File: src/rtl/control_pipeline_hazard.sv
// Pipelined MIPS main control: ID decode, ID/EX-EX/MEM-MEM/WB control registers,
// load-use stall, freeze and flush handling. Hazard logic built only with HAZARD_DETECT_EN.
module control_pipeline_hazard #(
    parameter int REG_W           = 5,
    parameter int LOAD_USE_STALLS = 1
) (
    input  logic             clk,
    input  logic             rst,
    input  logic [5:0]       opcode,
    input  logic [REG_W-1:0] id_rs,
    input  logic [REG_W-1:0] id_rt,
    input  logic             ext_stall,
    input  logic             flush,
    output logic             id_jump,
    output logic             id_extend_sel,
    output logic             pc_write,
    output logic             if_id_write,
    output logic             ex_regdst,
    output logic             ex_alusrc,
    output logic             ex_branch,
    output logic [1:0]       ex_aluop,
    output logic             mem_read,
    output logic             mem_write,
    output logic             wb_regwrite,
    output logic             wb_memtoreg,
    output logic             illegal_op
);

    localparam logic [5:0] OP_R     = 6'd0;
    localparam logic [5:0] OP_J     = 6'd2;
    localparam logic [5:0] OP_BEQ   = 6'd4;
    localparam logic [5:0] OP_ADDIU = 6'd9;
    localparam logic [5:0] OP_ANDI  = 6'd12;
    localparam logic [5:0] OP_LW    = 6'd35;
    localparam logic [5:0] OP_SW    = 6'd43;

    typedef struct packed {
        logic       regdst;
        logic [1:0] aluop;
        logic       alusrc;
        logic       branch;
        logic       memread;
        logic       memwrite;
        logic       regwrite;
        logic       memtoreg;
    } ctrl_t;

    ctrl_t      dec;
    logic       dec_ext;
    logic       dec_jump;
    logic       dec_illegal;

    ctrl_t      idex_q, idex_d;
    logic [3:0] exmem_q, exmem_d;   // {memread, memwrite, regwrite, memtoreg}
    logic [1:0] memwb_q, memwb_d;   // {regwrite, memtoreg}
    logic       illegal_q, illegal_d;

    logic       hazard;
    logic       stall;

    always_comb begin
        dec         = '0;
        dec_ext     = 1'b0;
        dec_jump    = 1'b0;
        dec_illegal = 1'b0;
        case (opcode)
            OP_R: begin
                dec.regdst   = 1'b1;
                dec.aluop    = 2'b10;
                dec.regwrite = 1'b1;
            end
            OP_ADDIU: begin
                dec.alusrc   = 1'b1;
                dec.regwrite = 1'b1;
                dec_ext      = 1'b1;
            end
            OP_LW: begin
                dec.alusrc   = 1'b1;
                dec.memread  = 1'b1;
                dec.regwrite = 1'b1;
                dec.memtoreg = 1'b1;
                dec_ext      = 1'b1;
            end
            OP_SW: begin
                dec.alusrc   = 1'b1;
                dec.memwrite = 1'b1;
                dec_ext      = 1'b1;
            end
            OP_BEQ: begin
                dec.aluop    = 2'b01;
                dec.branch   = 1'b1;
                dec_ext      = 1'b1;
            end
            OP_J: begin
                dec_jump     = 1'b1;
            end
            OP_ANDI: begin
                dec.aluop    = 2'b11;
                dec.alusrc   = 1'b1;
                dec.regwrite = 1'b1;
            end
            default: begin
                dec_illegal  = 1'b1;
            end
        endcase
    end

`ifdef HAZARD_DETECT_EN
    localparam logic [1:0] STALL_RELOAD = 2'(LOAD_USE_STALLS - 1);

    logic [REG_W-1:0] idex_rt_q, idex_rt_d;
    logic [1:0]       cnt_q, cnt_d;
    logic [REG_W-1:0] rs_diff;
    logic [REG_W-1:0] rt_diff;

    // Bitwise mismatch vectors; an all-zero vector means the fields are equal.
    for (genvar gi = 0; gi < REG_W; gi++) begin : g_cmp
        assign rs_diff[gi] = idex_rt_q[gi] ^ id_rs[gi];
        assign rt_diff[gi] = idex_rt_q[gi] ^ id_rt[gi];
    end

    // A fresh detection is suppressed while a previous stall is still counting down.
    assign hazard = idex_q.memread && ((rs_diff == '0) || (rt_diff == '0)) && (cnt_q == 2'd0);
    assign stall  = hazard || (cnt_q != 2'd0);

    always_comb begin
        cnt_d     = cnt_q;
        idex_rt_d = idex_rt_q;
        if (!ext_stall) begin
            if (flush) begin
                cnt_d     = 2'd0;
                idex_rt_d = '0;
            end else if (hazard) begin
                cnt_d     = STALL_RELOAD;
                idex_rt_d = '0;
            end else if (cnt_q != 2'd0) begin
                cnt_d     = cnt_q - 2'd1;
                idex_rt_d = '0;
            end else begin
                idex_rt_d = id_rt;
            end
        end
    end

    always_ff @(posedge clk) begin
        if (rst) begin
            cnt_q     <= 2'd0;
            idex_rt_q <= '0;
        end else begin
            cnt_q     <= cnt_d;
            idex_rt_q <= idex_rt_d;
        end
    end
`else
    // Without detection the source fields and stall depth have no consumer.
    logic unused_hazard_inputs;
    assign unused_hazard_inputs = ^{id_rs, id_rt, 2'(LOAD_USE_STALLS)};
    assign hazard = 1'b0;
    assign stall  = 1'b0;
`endif

    always_comb begin
        idex_d    = idex_q;
        exmem_d   = exmem_q;
        memwb_d   = memwb_q;
        illegal_d = 1'b0;
        if (!ext_stall) begin
            exmem_d = {idex_q.memread, idex_q.memwrite, idex_q.regwrite, idex_q.memtoreg};
            memwb_d = exmem_q[1:0];
            if (flush || stall) begin
                idex_d = '0;
            end else begin
                idex_d    = dec;
                illegal_d = dec_illegal;
            end
        end
    end

    always_ff @(posedge clk) begin
        if (rst) begin
            idex_q    <= '0;
            exmem_q   <= '0;
            memwb_q   <= '0;
            illegal_q <= 1'b0;
        end else begin
            idex_q    <= idex_d;
            exmem_q   <= exmem_d;
            memwb_q   <= memwb_d;
            illegal_q <= illegal_d;
        end
    end

    // A redirect must still load the new PC even if a load-use stall was pending.
    assign pc_write      = ~ext_stall & (flush | ~stall);
    assign if_id_write   = pc_write;
    assign id_jump       = dec_jump;
    assign id_extend_sel = dec_ext;

    assign ex_regdst   = idex_q.regdst;
    assign ex_aluop    = idex_q.aluop;
    assign ex_alusrc   = idex_q.alusrc;
    assign ex_branch   = idex_q.branch;
    assign mem_read    = exmem_q[3];
    assign mem_write   = exmem_q[2];
    assign wb_regwrite = memwb_q[1];
    assign wb_memtoreg = memwb_q[0];
    assign illegal_op  = illegal_q;

endmodule

File: config.mk
export PLATFORM = asap7
export DESIGN_NAME = control_pipeline_hazard
export DESIGN_NICKNAME = d
export VERILOG_FILES = /design/src/rtl/control_pipeline_hazard.sv
export SDC_FILE = /design/constraint.sdc
export NUM_CORES = 1
export LEC_CHECK = 0
export BUFFER_PORTS_ARGS = -buffer_cell BUFx2_ASAP7_75t_R
export CORE_ASPECT_RATIO = 1.2
export CORE_MARGIN = 1.5
export CORE_UTILIZATION = 45
export CORNER = TC
export DETAILED_ROUTE_END_ITERATION = 7
export PLACE_DENSITY = 0.75
export REMOVE_ABC_BUFFERS = 1
export SETUP_SLACK_MARGIN = 50.0
export SKIP_CTS_REPAIR_TIMING = 1
export SYNTH_ARGS = -nofsm -noshare
export SYNTH_HDL_FRONTEND = slang
export SYNTH_SLANG_ARGS = --single-unit
File: constraint.sdc
# times in ps, capacitances in fF
create_clock -name clk -period 210 [get_ports clk]
set_clock_uncertainty 10 [all_clocks]
set_input_delay 0 -clock clk [delete_from_list [all_inputs] [get_ports clk]]
set_output_delay 0 -clock clk [all_outputs]
set_load 0.5 [all_outputs]
# After elaboration in Yosys (flattened, before gate mapping)
# Cells that the tools add are included.
[word_totals]
reg_bits = 16
latch_bits = 0
ram_bits = 0
rom_bits = 0
in_bits = 20
output_inout_bits = 14
wordCells = 35
memories = 0
[classes]
addsub = 0
n_mul = 0
div = 0
magnitude_cmp = 0
n_eq_ne = 6
n_shift = 0
mux = 11
bitwise_logic = 1
n_reduce_logical = 6
[op_table]
columns = ["op", "n"]
rows = [
  ["6-bit by 4-bit == test with 1-bit output (second input constant)", 2],
  ["6-bit == test (second input constant)", 2],
  ["4-bit OR reduction", 3],
  ["1-bit two-way mux", 9],
  ["9-bit two-way mux", 1],
  ["7-bit OR reduction", 1],
  ["6-bit by 2-bit == test with 1-bit output (second input constant)", 1],
  ["6-bit by 3-bit == test with 1-bit output (second input constant)", 1],
  ["6-bit logical NOT", 1],
  ["2-bit one-hot mux with 3 select lines", 1],
  ["3-bit OR reduction", 1],
  ["1-bit NOT", 1],
]

# Depth between registers and ports, before layout
# Gate-level depths: netlist of the first run.
[depth]
ltp_word = 4
mapped_depth = 5
mapped_depth_nobuf = 5

# Least setup slack after synthesis of the first run
# OpenSTA, ideal clock, no wires.
[synth_timing]
path_kind = "input -> register"
from = "input opcode[0]"
to = "register idex_q (netlist bit ex_regdst)"
setup_time_ps = 19.5
t_arrival_ps = 140.7
required_time_ps = 180.5
path_slack_ps = 39.8
path_stages = 5
n_path_buf = 0
cell_sequence = "OR4x1 -> OR2x2 -> OR4x1 -> OA21x2 -> NOR2x2"
[synth_via]
elab_chain_len = 3
[synth_rtl]
columns = ["item", "line", "rtl"]
rows = [
  ["start, declared", "9", "input logic [5:0] opcode,"],
  ["6-bit logical NOT", "66", "case (opcode)"],
  ["1-bit two-way mux", "66", ""],
  ["9-bit two-way mux", "170", "if (flush || stall) begin"],
  ["end signal, assigned", "186", "idex_q <= idex_d;"],
  ["end, declared", "53", "ctrl_t idex_q, idex_d;"],
]
# Every way passes these cells.
# A chain may end at the register's enable or synchronous reset.

# Worst setup path in the final report of the first run
[layout_timing]
from = "input opcode[2]"
to = "output id_extend_sel"
[layout_via]
elab_chain_len = 3
word_cells_on_any_way = 6
classes_between = "eq/ne: 4; mux: 1; reduce/logical: 1"
[layout_rtl]
columns = ["item", "line", "rtl"]
rows = [
  ["6-bit by 3-bit == test with 1-bit output (tied with other cells)", "66", ""],
  ["4-bit OR reduction (no line) *", "n/a", ""],
  ["1-bit two-way mux *", "66", ""],
  ["end, declared", "15", "output logic id_extend_sel,"],
]
# Mark *: on every way between the ends. The rest lies on a longest branch, timed or not.

==> metrics.yaml, run 1 <==
outcome:
  status: "finished with violations"
  violations: "negative hold slack"
global_route:
  grt_start_max_net_pins: 15
  grt-ovfl-total: 0
  first_global_vias: 798
  grt_use_total_pct: 4.066
  grt_pass1_wl_um: 331
clocking:
  cts_made_buffers: 3
  cts_tree: "done"
  htreeDepth: 1
  cts_sinks: 14
  clk_pin_slew_ps: 23
  clk_latency_ps: 41
  clk_path_buf_depth: 2
  root_buffer: "BUFx2"
floorplanning:
  io-pin-count: 34
  initial_core_util_pct: 47.11
  fp.coreArea_um2: 22.44
  core.rowCount: 19
  dieHeight_um: 8.309
  die_w_um: 7.424
  die_area_um2: 61.69
yosys:
  synth_xor_area_share_pct: 1.517
  syn-cell-area_um2: 10.57
  netlist_top_cells_area: "DFFHQNx1 (39%), NAND2x1 (8.3%), INVx1 (7.4%), OR3x1 (5.8%), OA211x2 (5.5%)"
  yosys_warnings: 1
  synth_comb_area_leader: "simple AND/OR/NAND/NOR gates"
  synth-simple-area-share_pct: 28.00
  yosys.area.top_type: "DFFHQNx1"
  synth_cell_types: 23
  synth_fa_ha_area_share_pct: 0
  synth-compound-area-share_pct: 19.72
  syn_inst: 89
  ys_ff_latch: 14
  synth_ff_type: "DFFHQNx1"
  synthArstFlopShare_pct: 0
  synth_top_area_share_pct: 38.62
  yosysSeqAreaShare_pct: 38.62
  avgSynthCellArea_um2: 0.1188
placed_design:
  dp_hpwl_um: 164.9
  port_buffers: 23
  dp_cells: 150
  postPlaceCellArea_um2: 13.44
  gp_congestion: 0.5044
finish:
  fin_area_um2: 14.39
  instances_no_fill: 163
  n_fill_cell: 143
  diodes: 0
  syn_to_final_growth_pct: 36.14
  final_layout_size_suffix_gt1_share_pct: 45.60
  fin_nets: 147
routing:
  vias_per_cell: 5.196
  antenna_left: 0
  routed_wl_um: 200
  drcViolationCount: 0
  wire_per_inst_um: 1.227
  dr.pass1.iters: 3
  vias: 847
  drt_iter0_drc: 41
timing:
  worst_slew_pin_slew_ps: 56.46
  slew_violations: 0
  timing.fmax_mhz: 6710
  rsz0062_at_grt: "false"
  setup_viol: 0
  hold_viol: 1
  whs_ps: -0.9343
  fin_crit_sh_pct: 70.97
  timing.max_slew.rel_slack_pct: 82.36
  tns_ps: 0
  fin_crit_ps: 149.0
setup_path:
  crit_required_ps: 200
  worstPathMaxFanout: 5
  crit_type: "input port to output pin"
  crit_path_end_kind: "output pin"
  cp-start-kind: "input port"
  arrival_ps: 139
pwr:
  power_frac_clock_pct: 25.5
  switchingPower_w: 0.00003815
  ir_worst_vdd_mv: 3.920
  internal_power_w: 0.0001099
  p_leak_nw: 12.27
  switching_share_pct: 25.77
  p_per_area_nw_per_um2: 10290
  combPwrFrac_pct: 19.3
  seqPwrFrac_pct: 55.2
run:
  max_cap_violations: 0
min_path:
  hold_path.class: "input port to flip-flop"
[registers in the layout, summed over array words and instances (netlist names)]
name,cells
illegal_op,1
ex_alusrc,1
ex_aluop,2
exmem_q,3
idex_q,3
ex_regdst,1
ex_branch,1
memwb_q,2
[power groups by stage]
stage          Sequential (W)   Clock, W  Combinational, W
6_report            0.0000817  0.0000378         0.0000286
3_5_place_dp        0.0000850          0         0.0000257
2_1_floorplan       0.0000849          0         0.0000116
5_1_grt             0.0000818  0.0000401         0.0000301
4_1_cts             0.0000817  0.0000382         0.0000258
3_3_place_gp        0.0000849          0         0.0000254
[worst max-delay path: stages]
cell and delay [ps]:
BUFx2 14, BUFx2 22, INVx1 19, OR5x1 52, AOI21x1 13, BUFx2 19
[per-layer routing]
layer	up-vias	wire length (µm)	GRT usage (%)
M1	365	-	-
M2	430	65	6.893
M3	38	99	8.304
M4	14	18	1.953
M5	0	16	2.859
M6	0	0	0
M7	-	0	0
[kinds of logic after synthesis]
| logic type | Yosys count |
|---|---|
| buf+inv | 25 |
| compound gates | 18 |
| simple gates | 31 |
| xor+xnor | 1 |
| flops | 14 |
[cell type report]
cell class | instances | area, µm² | area share (%)
clock buffer | 3 | 0.2187 | 1.520
inverter | 19 | 0.8456 | 5.876
multi-input combinational | 50 | 5.205 | 36.17
sequential | 14 | 4.082 | 28.37
tap | 38 | 1.108 | 7.700
timing repair buffer | 39 | 2.931 | 20.36
[worst paths after layout]
kind,from,end,slack [ps],depth (start not counted)
max reg2reg,exmem_q[1],exmem_q[1],88,2
max,opcode[2],id_extend_sel,61,6
min reg2reg,idex_q[0],idex_q[0],55,3
min,opcode[3],idex_q[2],-0.9,4
[cells in the final DEF, fill, tap and decap left out, drive strengths merged]
master   n
NOR3     1
OAI22    2
DFFHQN  14
XOR2     1
OAI21    1
OR4      2
NOR2     3
AND3     1
AND2     2
OA211    5
AO32     2
NAND2   10
AOI21    4
BUF     42
AO21     1
OR5      2
OR3      7
AND5     1
OR2      2
OA21     3
INV     19
[synthesized netlist by cell type (2+ instances only)]
| master | instances |
|---|---|
| OR4x1 | 2 |
| NAND2x1 | 10 |
| AO32x1 | 2 |
| INVx1 | 18 |
| AOI21x1 | 4 |
| NOR2x1 | 2 |
| OR2x2 | 2 |
| OR5x1 | 2 |
| OAI22x1 | 2 |
| BUFx2 | 6 |
| OA21x2 | 3 |
| AND2x2 | 2 |
| OR3x1 | 7 |
| DFFHQNx1 | 14 |
| OA211x2 | 5 |
[per-stage QoR]
| stage | worst slack (ps) | power, W | utilization [%] |
|---|---|---|---|
| after global routing | 55.96 | 0.0001520 | 64.13 |
| final | 60.96 | 0.0001480 | 64.13 |
| after CTS | 61.78 | 0.0001457 | 60.88 |
| after detailed placement | 12.58 | 0.0001107 | 59.91 |
| after global placement | 12.69 | 0.0001104 | 59.91 |
| after floorplan | 40.71 | 0.00009646 | - |
No activity file was read; power rests on OpenSTA's default activity.
==> run 2: changes to the inputs <==
Settings changed: ABC_AREA from default to 1, PLACE_DENSITY 0.75 to 0.76.
Clock period 210 ps to 130 ps, I/O delays scaled along.
==> run 2 against run 1 <==
- the run ends with negative hold slack, negative setup slack unresolved
- combinational power grew to 3.1 times the previous value
- utilization is 17 points higher
- critical path type is now flip-flop to output pin
- sequential share of layout area is 8.9 points lower
- die area is 11% higher
- design area is 46% higher
- clock power is 110% higher
==> metrics.yaml, run 2 <==
setup_path:
  rr_startpoint: "exmem_q[0]"
  critPathLaunch: "exmem_q[0]"
  cp-start-kind: "flip-flop"
  crit_required_ps: 120  # -80 ps
  arrival_ps: 134  # -5 ps
  crit_path_end_kind: "output pin"
  worstPathMaxFanout: 2  # -3
  crit_type: "flip-flop to output pin"
routing:
  drt_iter0_drc: 14  # -66%
  vias: 1028  # +21%
  vias_per_cell: 4.990  # -4.0%
  wire_per_inst_um: 1.325  # +8.0%
  drcViolationCount: 0  # unchanged
  antenna_left: 0  # unchanged
  routed_wl_um: 273  # +37%
  dr.pass1.iters: 2  # -1
yosys:
  synth_comb_area_leader: "simple AND/OR/NAND/NOR gates"
  syn-cell-area_um2: 12.55  # +19%
  synth_ff_type: "DFFHQNx1"
  synthArstFlopShare_pct: 0  # unchanged
  yosys.area.top_type: "DFFHQNx1"
  synth-simple-area-share_pct: 33.57  # +5.6 points
  yosys_warnings: 1  # unchanged
  synth_common_cells: "INVx1 (20), NAND2x1 (17), DFFHQNx1 (14)"
  netlist_top_cells_area: "DFFHQNx1 (33%), NAND2x1 (12%), AOI21x1 (10%), INVx1 (7.0%), NOR3x1 (5.1%)"
  synth_cell_types: 22  # -4.3%
  yosysSeqAreaShare_pct: 32.52  # -6.1 points
  synth_top_area_share_pct: 32.52  # -6.1 points
  syn_inst: 106  # +19%
  synth_xor_area_share_pct: 0  # -1.5 points
  avgSynthCellArea_um2: 0.1184  # -0.29%
  yosysMostFrequentCell: "INVx1"
  synth-compound-area-share_pct: 19.28  # -0.44 points
  synth_fa_ha_area_share_pct: 0  # unchanged
  ys_ff_latch: 14  # unchanged
run:
  max_cap_violations: 0  # unchanged
finish:
  final_layout_size_suffix_gt1_share_pct: 55.42  # +9.8 points
  syn_to_final_growth_pct: 67.25
  fin_nets: 187  # +27%
  reg.largest.list: "exmem_q: 3 flops, idex_q: 3 flops"
  layout_commonest_cell: "BUFx3"
  fin_area_um2: 21.00  # +46%
  final_cell_mix: "BUFx3 (44), INVx1 (16), DFFHQNx1 (14)"
  diodes: 0  # unchanged
placed_design:
  dp_hpwl_um: 192.2  # +17%
  gp_congestion: 0.5112  # +1.3%
  postPlaceCellArea_um2: 16.30  # +21%
  port_buffers: 23  # unchanged
pwr:
  p_leak_nw: 22.20  # +81%
  ir_worst_vdd_mv: 9.634  # +150%
  p_per_area_nw_per_um2: 14360  # +40%
global_route:
  grt-ovfl-total: 0  # unchanged
  grt_pass1_wl_um: 360  # +8.8%
  grt_use_total_pct: 4.054  # -0.012 points
  first_global_vias: 918  # +15%
  grt_start_max_net_pins: 10  # -5
floorplanning:
  core.rowCount: 20  # +1
  die_w_um: 7.821  # +5.3%
  die_area_um2: 68.71  # +11%
  fp.coreArea_um2: 25.95  # +16%
  io-pin-count: 34  # unchanged
  initial_core_util_pct: 48.37  # +1.3 points
  dieHeight_um: 8.785  # +5.7%
clocking:
  cts_tree: "done"
  cts_sinks: 14  # unchanged
  htreeDepth: 1  # unchanged
  clk_pin_slew_ps: 28  # +5 ps
  clk_latency_ps: 42  # about the same
  root_buffer: "BUFx2"
  cts_made_buffers: 3  # unchanged
  clk_path_buf_depth: 2  # unchanged
timing:
  tns_ps: -90.00  # -90.00 ps
  slew_violations: 0  # unchanged
  final.setup.worst_slack_ps: -13.96  # -74.91 ps
  rsz0062_at_grt: "true"
  timing.max_slew.rel_slack_pct: 88.65  # +6.3 points
  hold_viol: 9  # +8
  setup_viol: 12  # +12
  timing.fmax_mhz: 6947
  fin_crit_ps: 144.0
  worst_slew_pin_slew_ps: 36.30  # -20.16 ps
  whs_ps: -18.31  # -17.38 ps
  fin_crit_sh_pct: 110.7
outcome:
  violations: "negative hold slack, negative setup slack"
  status: "finished with violations"
min_path:
  min_from: "opcode[5]"
  hold_path.class: "input port to flip-flop"
[run 2: cell count changes in the layout (fill, tap and decap cells not counted), sizes merged, moves of 2 or more]
| cell | change |
|---|---|
| AO32 | -2 |
| OR2 | -2 |
| NAND2 | +8 |
| BUF | +25 |
| OAI22 | -2 |
| OA211 | -5 |
| AO21 | +2 |
| AOI21 | +7 |
| NOR3 | +3 |
| NOR2 | +6 |
| OR5 | -2 |
| OAI21 | +3 |
| INV | +3 |
[run 2: worst max-delay path, stage by stage (launching register included)]
cell,delay (ps)
DFFHQNx1,57
INVx1,16
BUFx3,19
[run 2: path summary, 6_finish.rpt]
kind	endpoint	slack [ps]	cells after the start
min reg2reg	memwb_q[1]	41	1
max	mem_read	-14	2
min	idex_q[2]	-18	4
max reg2reg	memwb_q[0]	-5	3
[run 2: where the power goes]
group / switching (W) / leakage [nW] / total (W) / internal [W]
logic: 0.0000386 / 18.8 / 0.0000896 / 0.0000510
clock network: 0.0000427 / 0.341 / 0.0000805 / 0.0000378
registers: 0.00000138 / 3.10 / 0.000131 / 0.000130
[run 2: logic make-up (layout without fill, tap and decap cells)]
kind of cell	count (synthesis)	in the layout
compound gates	22	22
simple gates	41	41
buf+inv	29	89
flops	14	14
[run 2: area by class of cell]
cell class	count	area (µm²)
timing repair buffer	63	6.998
inverter	22	1.254
clock buffer	4	0.3353
fill	112	4.957
sequential	14	4.082
multi-input combinational	63	7.159
tap	40	1.166
[run 2: metrics by stage]
step / power, W / hold WS (ps) / cells / util (%) / setup WS [ps]
finish: 0.0003016 / -18.31 / 206 / 80.90 / -13.96
detailed placement: 0.0001942 / 31.09 / 181 / 62.81 / -23.27
CTS: 0.0002693 / -19.09 / 185 / 64.10 / -15.62
global placement: 0.0001935 / 30.64 / 181 / 62.81 / -19.94
global route: 0.0003092 / -18.66 / 206 / 80.90 / -19.38
floorplan: 0.0001618 / -15.29 / 99 / - / -12.24
[run 2: metal layers]
metal / track usage, % / routed length (µm) / vias to the layer above
M5: 1.861 / 6 / 0
M7: 0 / 0 / -
M4: 1.421 / 15 / 7
M2: 7.902 / 95 / 544
M6: 0 / 0 / 0
M1: - / - / 444
M3: 8.491 / 155 / 33
==> run 3: changes to the inputs <==
Clock period 130 ps to 120 ps, I/O delays scaled along.
==> run 3 against run 2 <==
- the run still ends with negative hold slack, negative setup slack unresolved
- first-iteration DRC count decreased by 93%
- critical path depth increased by 1
- combinational power increased by 5.9%
- utilization increased by 0.056 points
- critical path type unchanged
- largest cell class is now non-clock buffers
==> metrics.yaml, run 3 (same netlist as run 2, synthesis figures left out) <==
pwr:
  p_total_w: 0.0003244  # +7.6%
  combPwrFrac_pct: 29.2  # -0.5 points
  switching_share_pct: 27.62  # +0.18 points
  p_leak_nw: 22.51  # +1.4%
  p_per_area_nw_per_um2: 15440  # +7.5%
  seqPwrFrac_pct: 43.9  # +0.3 points
  ir_worst_vdd_mv: 9.027  # -6.3%
  power_frac_clock_pct: 26.8  # about the same
  internal_power_w: 0.0002348  # +7.3%
  switchingPower_w: 0.00008960  # +8.3%
global_route:
  first_global_vias: 994  # +8.3%
  grt-ovfl-total: 0  # unchanged
  grt_pass1_wl_um: 407  # +13%
  grt_start_max_net_pins: 10  # unchanged
  grt_use_total_pct: 4.578  # +0.52 points
setup_path:
  crit_type: "flip-flop to output pin"
  crit_path_end_kind: "output pin"
  rr_startpoint: "exmem_q[0]"
  reg2reg_depth: 3  # unchanged
  arrival_ps: 145  # +11 ps
  cp-start-kind: "flip-flop"
  crit_required_ps: 110  # -10 ps
  worstPathMaxFanout: 2  # unchanged
  ff2ff_setup_slack_ps: -14  # -9 ps
  r2r-end: "memwb_q[0]"
routing:
  wl_m4_um: 15  # unchanged
  routed_wl_um: 292  # +7.0%
  drcViolationCount: 0  # unchanged
  vias: 1050  # +2.1%
  antenna_left: 0  # unchanged
  wl_m2_um: 85  # -11%
  m3_length_um: 179  # +15%
  dr.pass1.iters: 2  # unchanged
  vias_per_cell: 5.000  # +0.19%
  wire_per_inst_um: 1.390  # +4.9%
  drt_iter0_drc: 1  # -13
floorplanning:
  die_w_um: 7.821  # unchanged
  fp.coreArea_um2: 25.95  # unchanged
  io-pin-count: 34  # unchanged
  core.rowCount: 20  # unchanged
  die_area_um2: 68.71  # unchanged
  initial_core_util_pct: 48.37  # unchanged
  dieHeight_um: 8.785  # unchanged
clocking:
  cts_made_buffers: 3  # unchanged
  root_buffer: "BUFx2"
  htreeDepth: 1  # unchanged
  clk_path_buf_depth: 2  # unchanged
  clk_latency_ps: 43  # about the same
  clk_pin_slew_ps: 27  # about the same
  cts_tree: "done"
  cts_sinks: 14  # unchanged
placed_design:
  port_buffers: 23  # unchanged
  dp_hpwl_um: 211  # +9.8%
  place_ws_ps: -36.06  # -12.79 ps
  postPlaceCellArea_um2: 16.56  # +1.6%
  gp_congestion: 0.5146  # +0.67%
finish:
  final_core_util_pct: 80.96  # about the same
  multiInputGateArea_um2: 7.100  # -0.81%
  fin_nets: 191  # +2.1%
  n_fill_cell: 127  # +13%
  reg.largest.list: "exmem_q: 3 flops, idex_q: 3 flops"
  layout_commonest_cell: "BUFx3"
  final_layout_size_suffix_gt1_share_pct: 58.24  # +2.8 points
  syn_to_final_growth_pct: 67.37  # about the same
  diodes: 0  # unchanged
  fin_area_um2: 21.01  # about the same
  final-seq-area_um2: 4.082  # unchanged
  final_cell_mix: "BUFx3 (44), DFFHQNx1 (14), BUFx6f (14)"
min_path:
  min_from: "opcode[5]"
  hold_path.class: "input port to flip-flop"
  hold-path-endpoint: "idex_q[2]"
  worstHoldPathCells: 4  # unchanged
timing:
  slew_violations: 0  # unchanged
  hold_viol: 9  # unchanged
  timing.fmax_mhz: 6470
  setup_viol: 19  # +7
  fin_crit_ps: 154.6
  final.setup.worst_slack_ps: -34.56  # -20.60 ps
  rsz0062_at_grt: "true"
  fin_crit_sh_pct: 128.8
  timing.max_slew.rel_slack_pct: 88.55  # -0.10 points
  worst_slew_pin_slew_ps: 36.63  # +0.3240 ps
  whs_ps: -16.40  # +1.914 ps
run:
  max_cap_violations: 0  # unchanged
outcome:
  violations: "negative hold slack, negative setup slack"
  status: "finished with violations"
==> run 3: power by group through the flow <==
stage	clock [W]	sequential [W]	combinational (W)
final	0.0000870	0.000143	0.0000949
after global routing	0.0000916	0.000143	0.0000985
after CTS	0.0000875	0.000143	0.0000635
after detailed placement	0	0.000148	0.0000634
after global placement	0	0.000148	0.0000621
after floorplan	0	0.000148	0.0000269
==> run 3: worst max-delay path, stage by stage (launching register included) <==
cell,delay [ps]
DFFHQNx1,57
BUFx3,23
INVx2,6
BUFx3,15
==> run 3: final cells by class <==
type                    instances  share of cell area [%]
repair buffers                 67                   33.87
multi-input cells              63                   33.80
flip-flops and latches         14                   19.43
inverters                      22                   5.760
well taps                      40                   5.552
clock buffers                   4                   1.596
==> run 3: worst max path at each step <==
stage,from,endpoint,slack [ps],cells after the start
floorplan,ext_stall,idex_q[1],-22,5
global route,ex_alusrc,ex_alusrc,-39,3
finish,ex_alusrc,ex_alusrc,-35,3
detailed placement,opcode[2],illegal_op,-36,7
global placement,opcode[2],illegal_op,-30,7
CTS,ex_alusrc,ex_alusrc,-37,3
==> run 3: per-layer routing <==
layer  part of all wire [%]  global-route usage, %  vias to the layer above
M7                        0                      0                        -
M6                        0                      0                        0
M5                      3.4                  2.161                        0
M4                      5.1                  1.235                       12
M3                       61                  10.24                       37
M2                       29                  8.406                      549
M1                        -                      -                      452
==> run 3: per-stage QoR <==
| step | TNS [ps] | cells |
|---|---|---|
| 6_report | -268.1 | 210 |
| 5_1_grt | -360.1 | 210 |
| 4_1_cts | -308.1 | 188 |
| 3_5_place_dp | -321.3 | 184 |
| 3_3_place_gp | -290.8 | 184 |
| 2_1_floorplan | -111.4 | 99 |
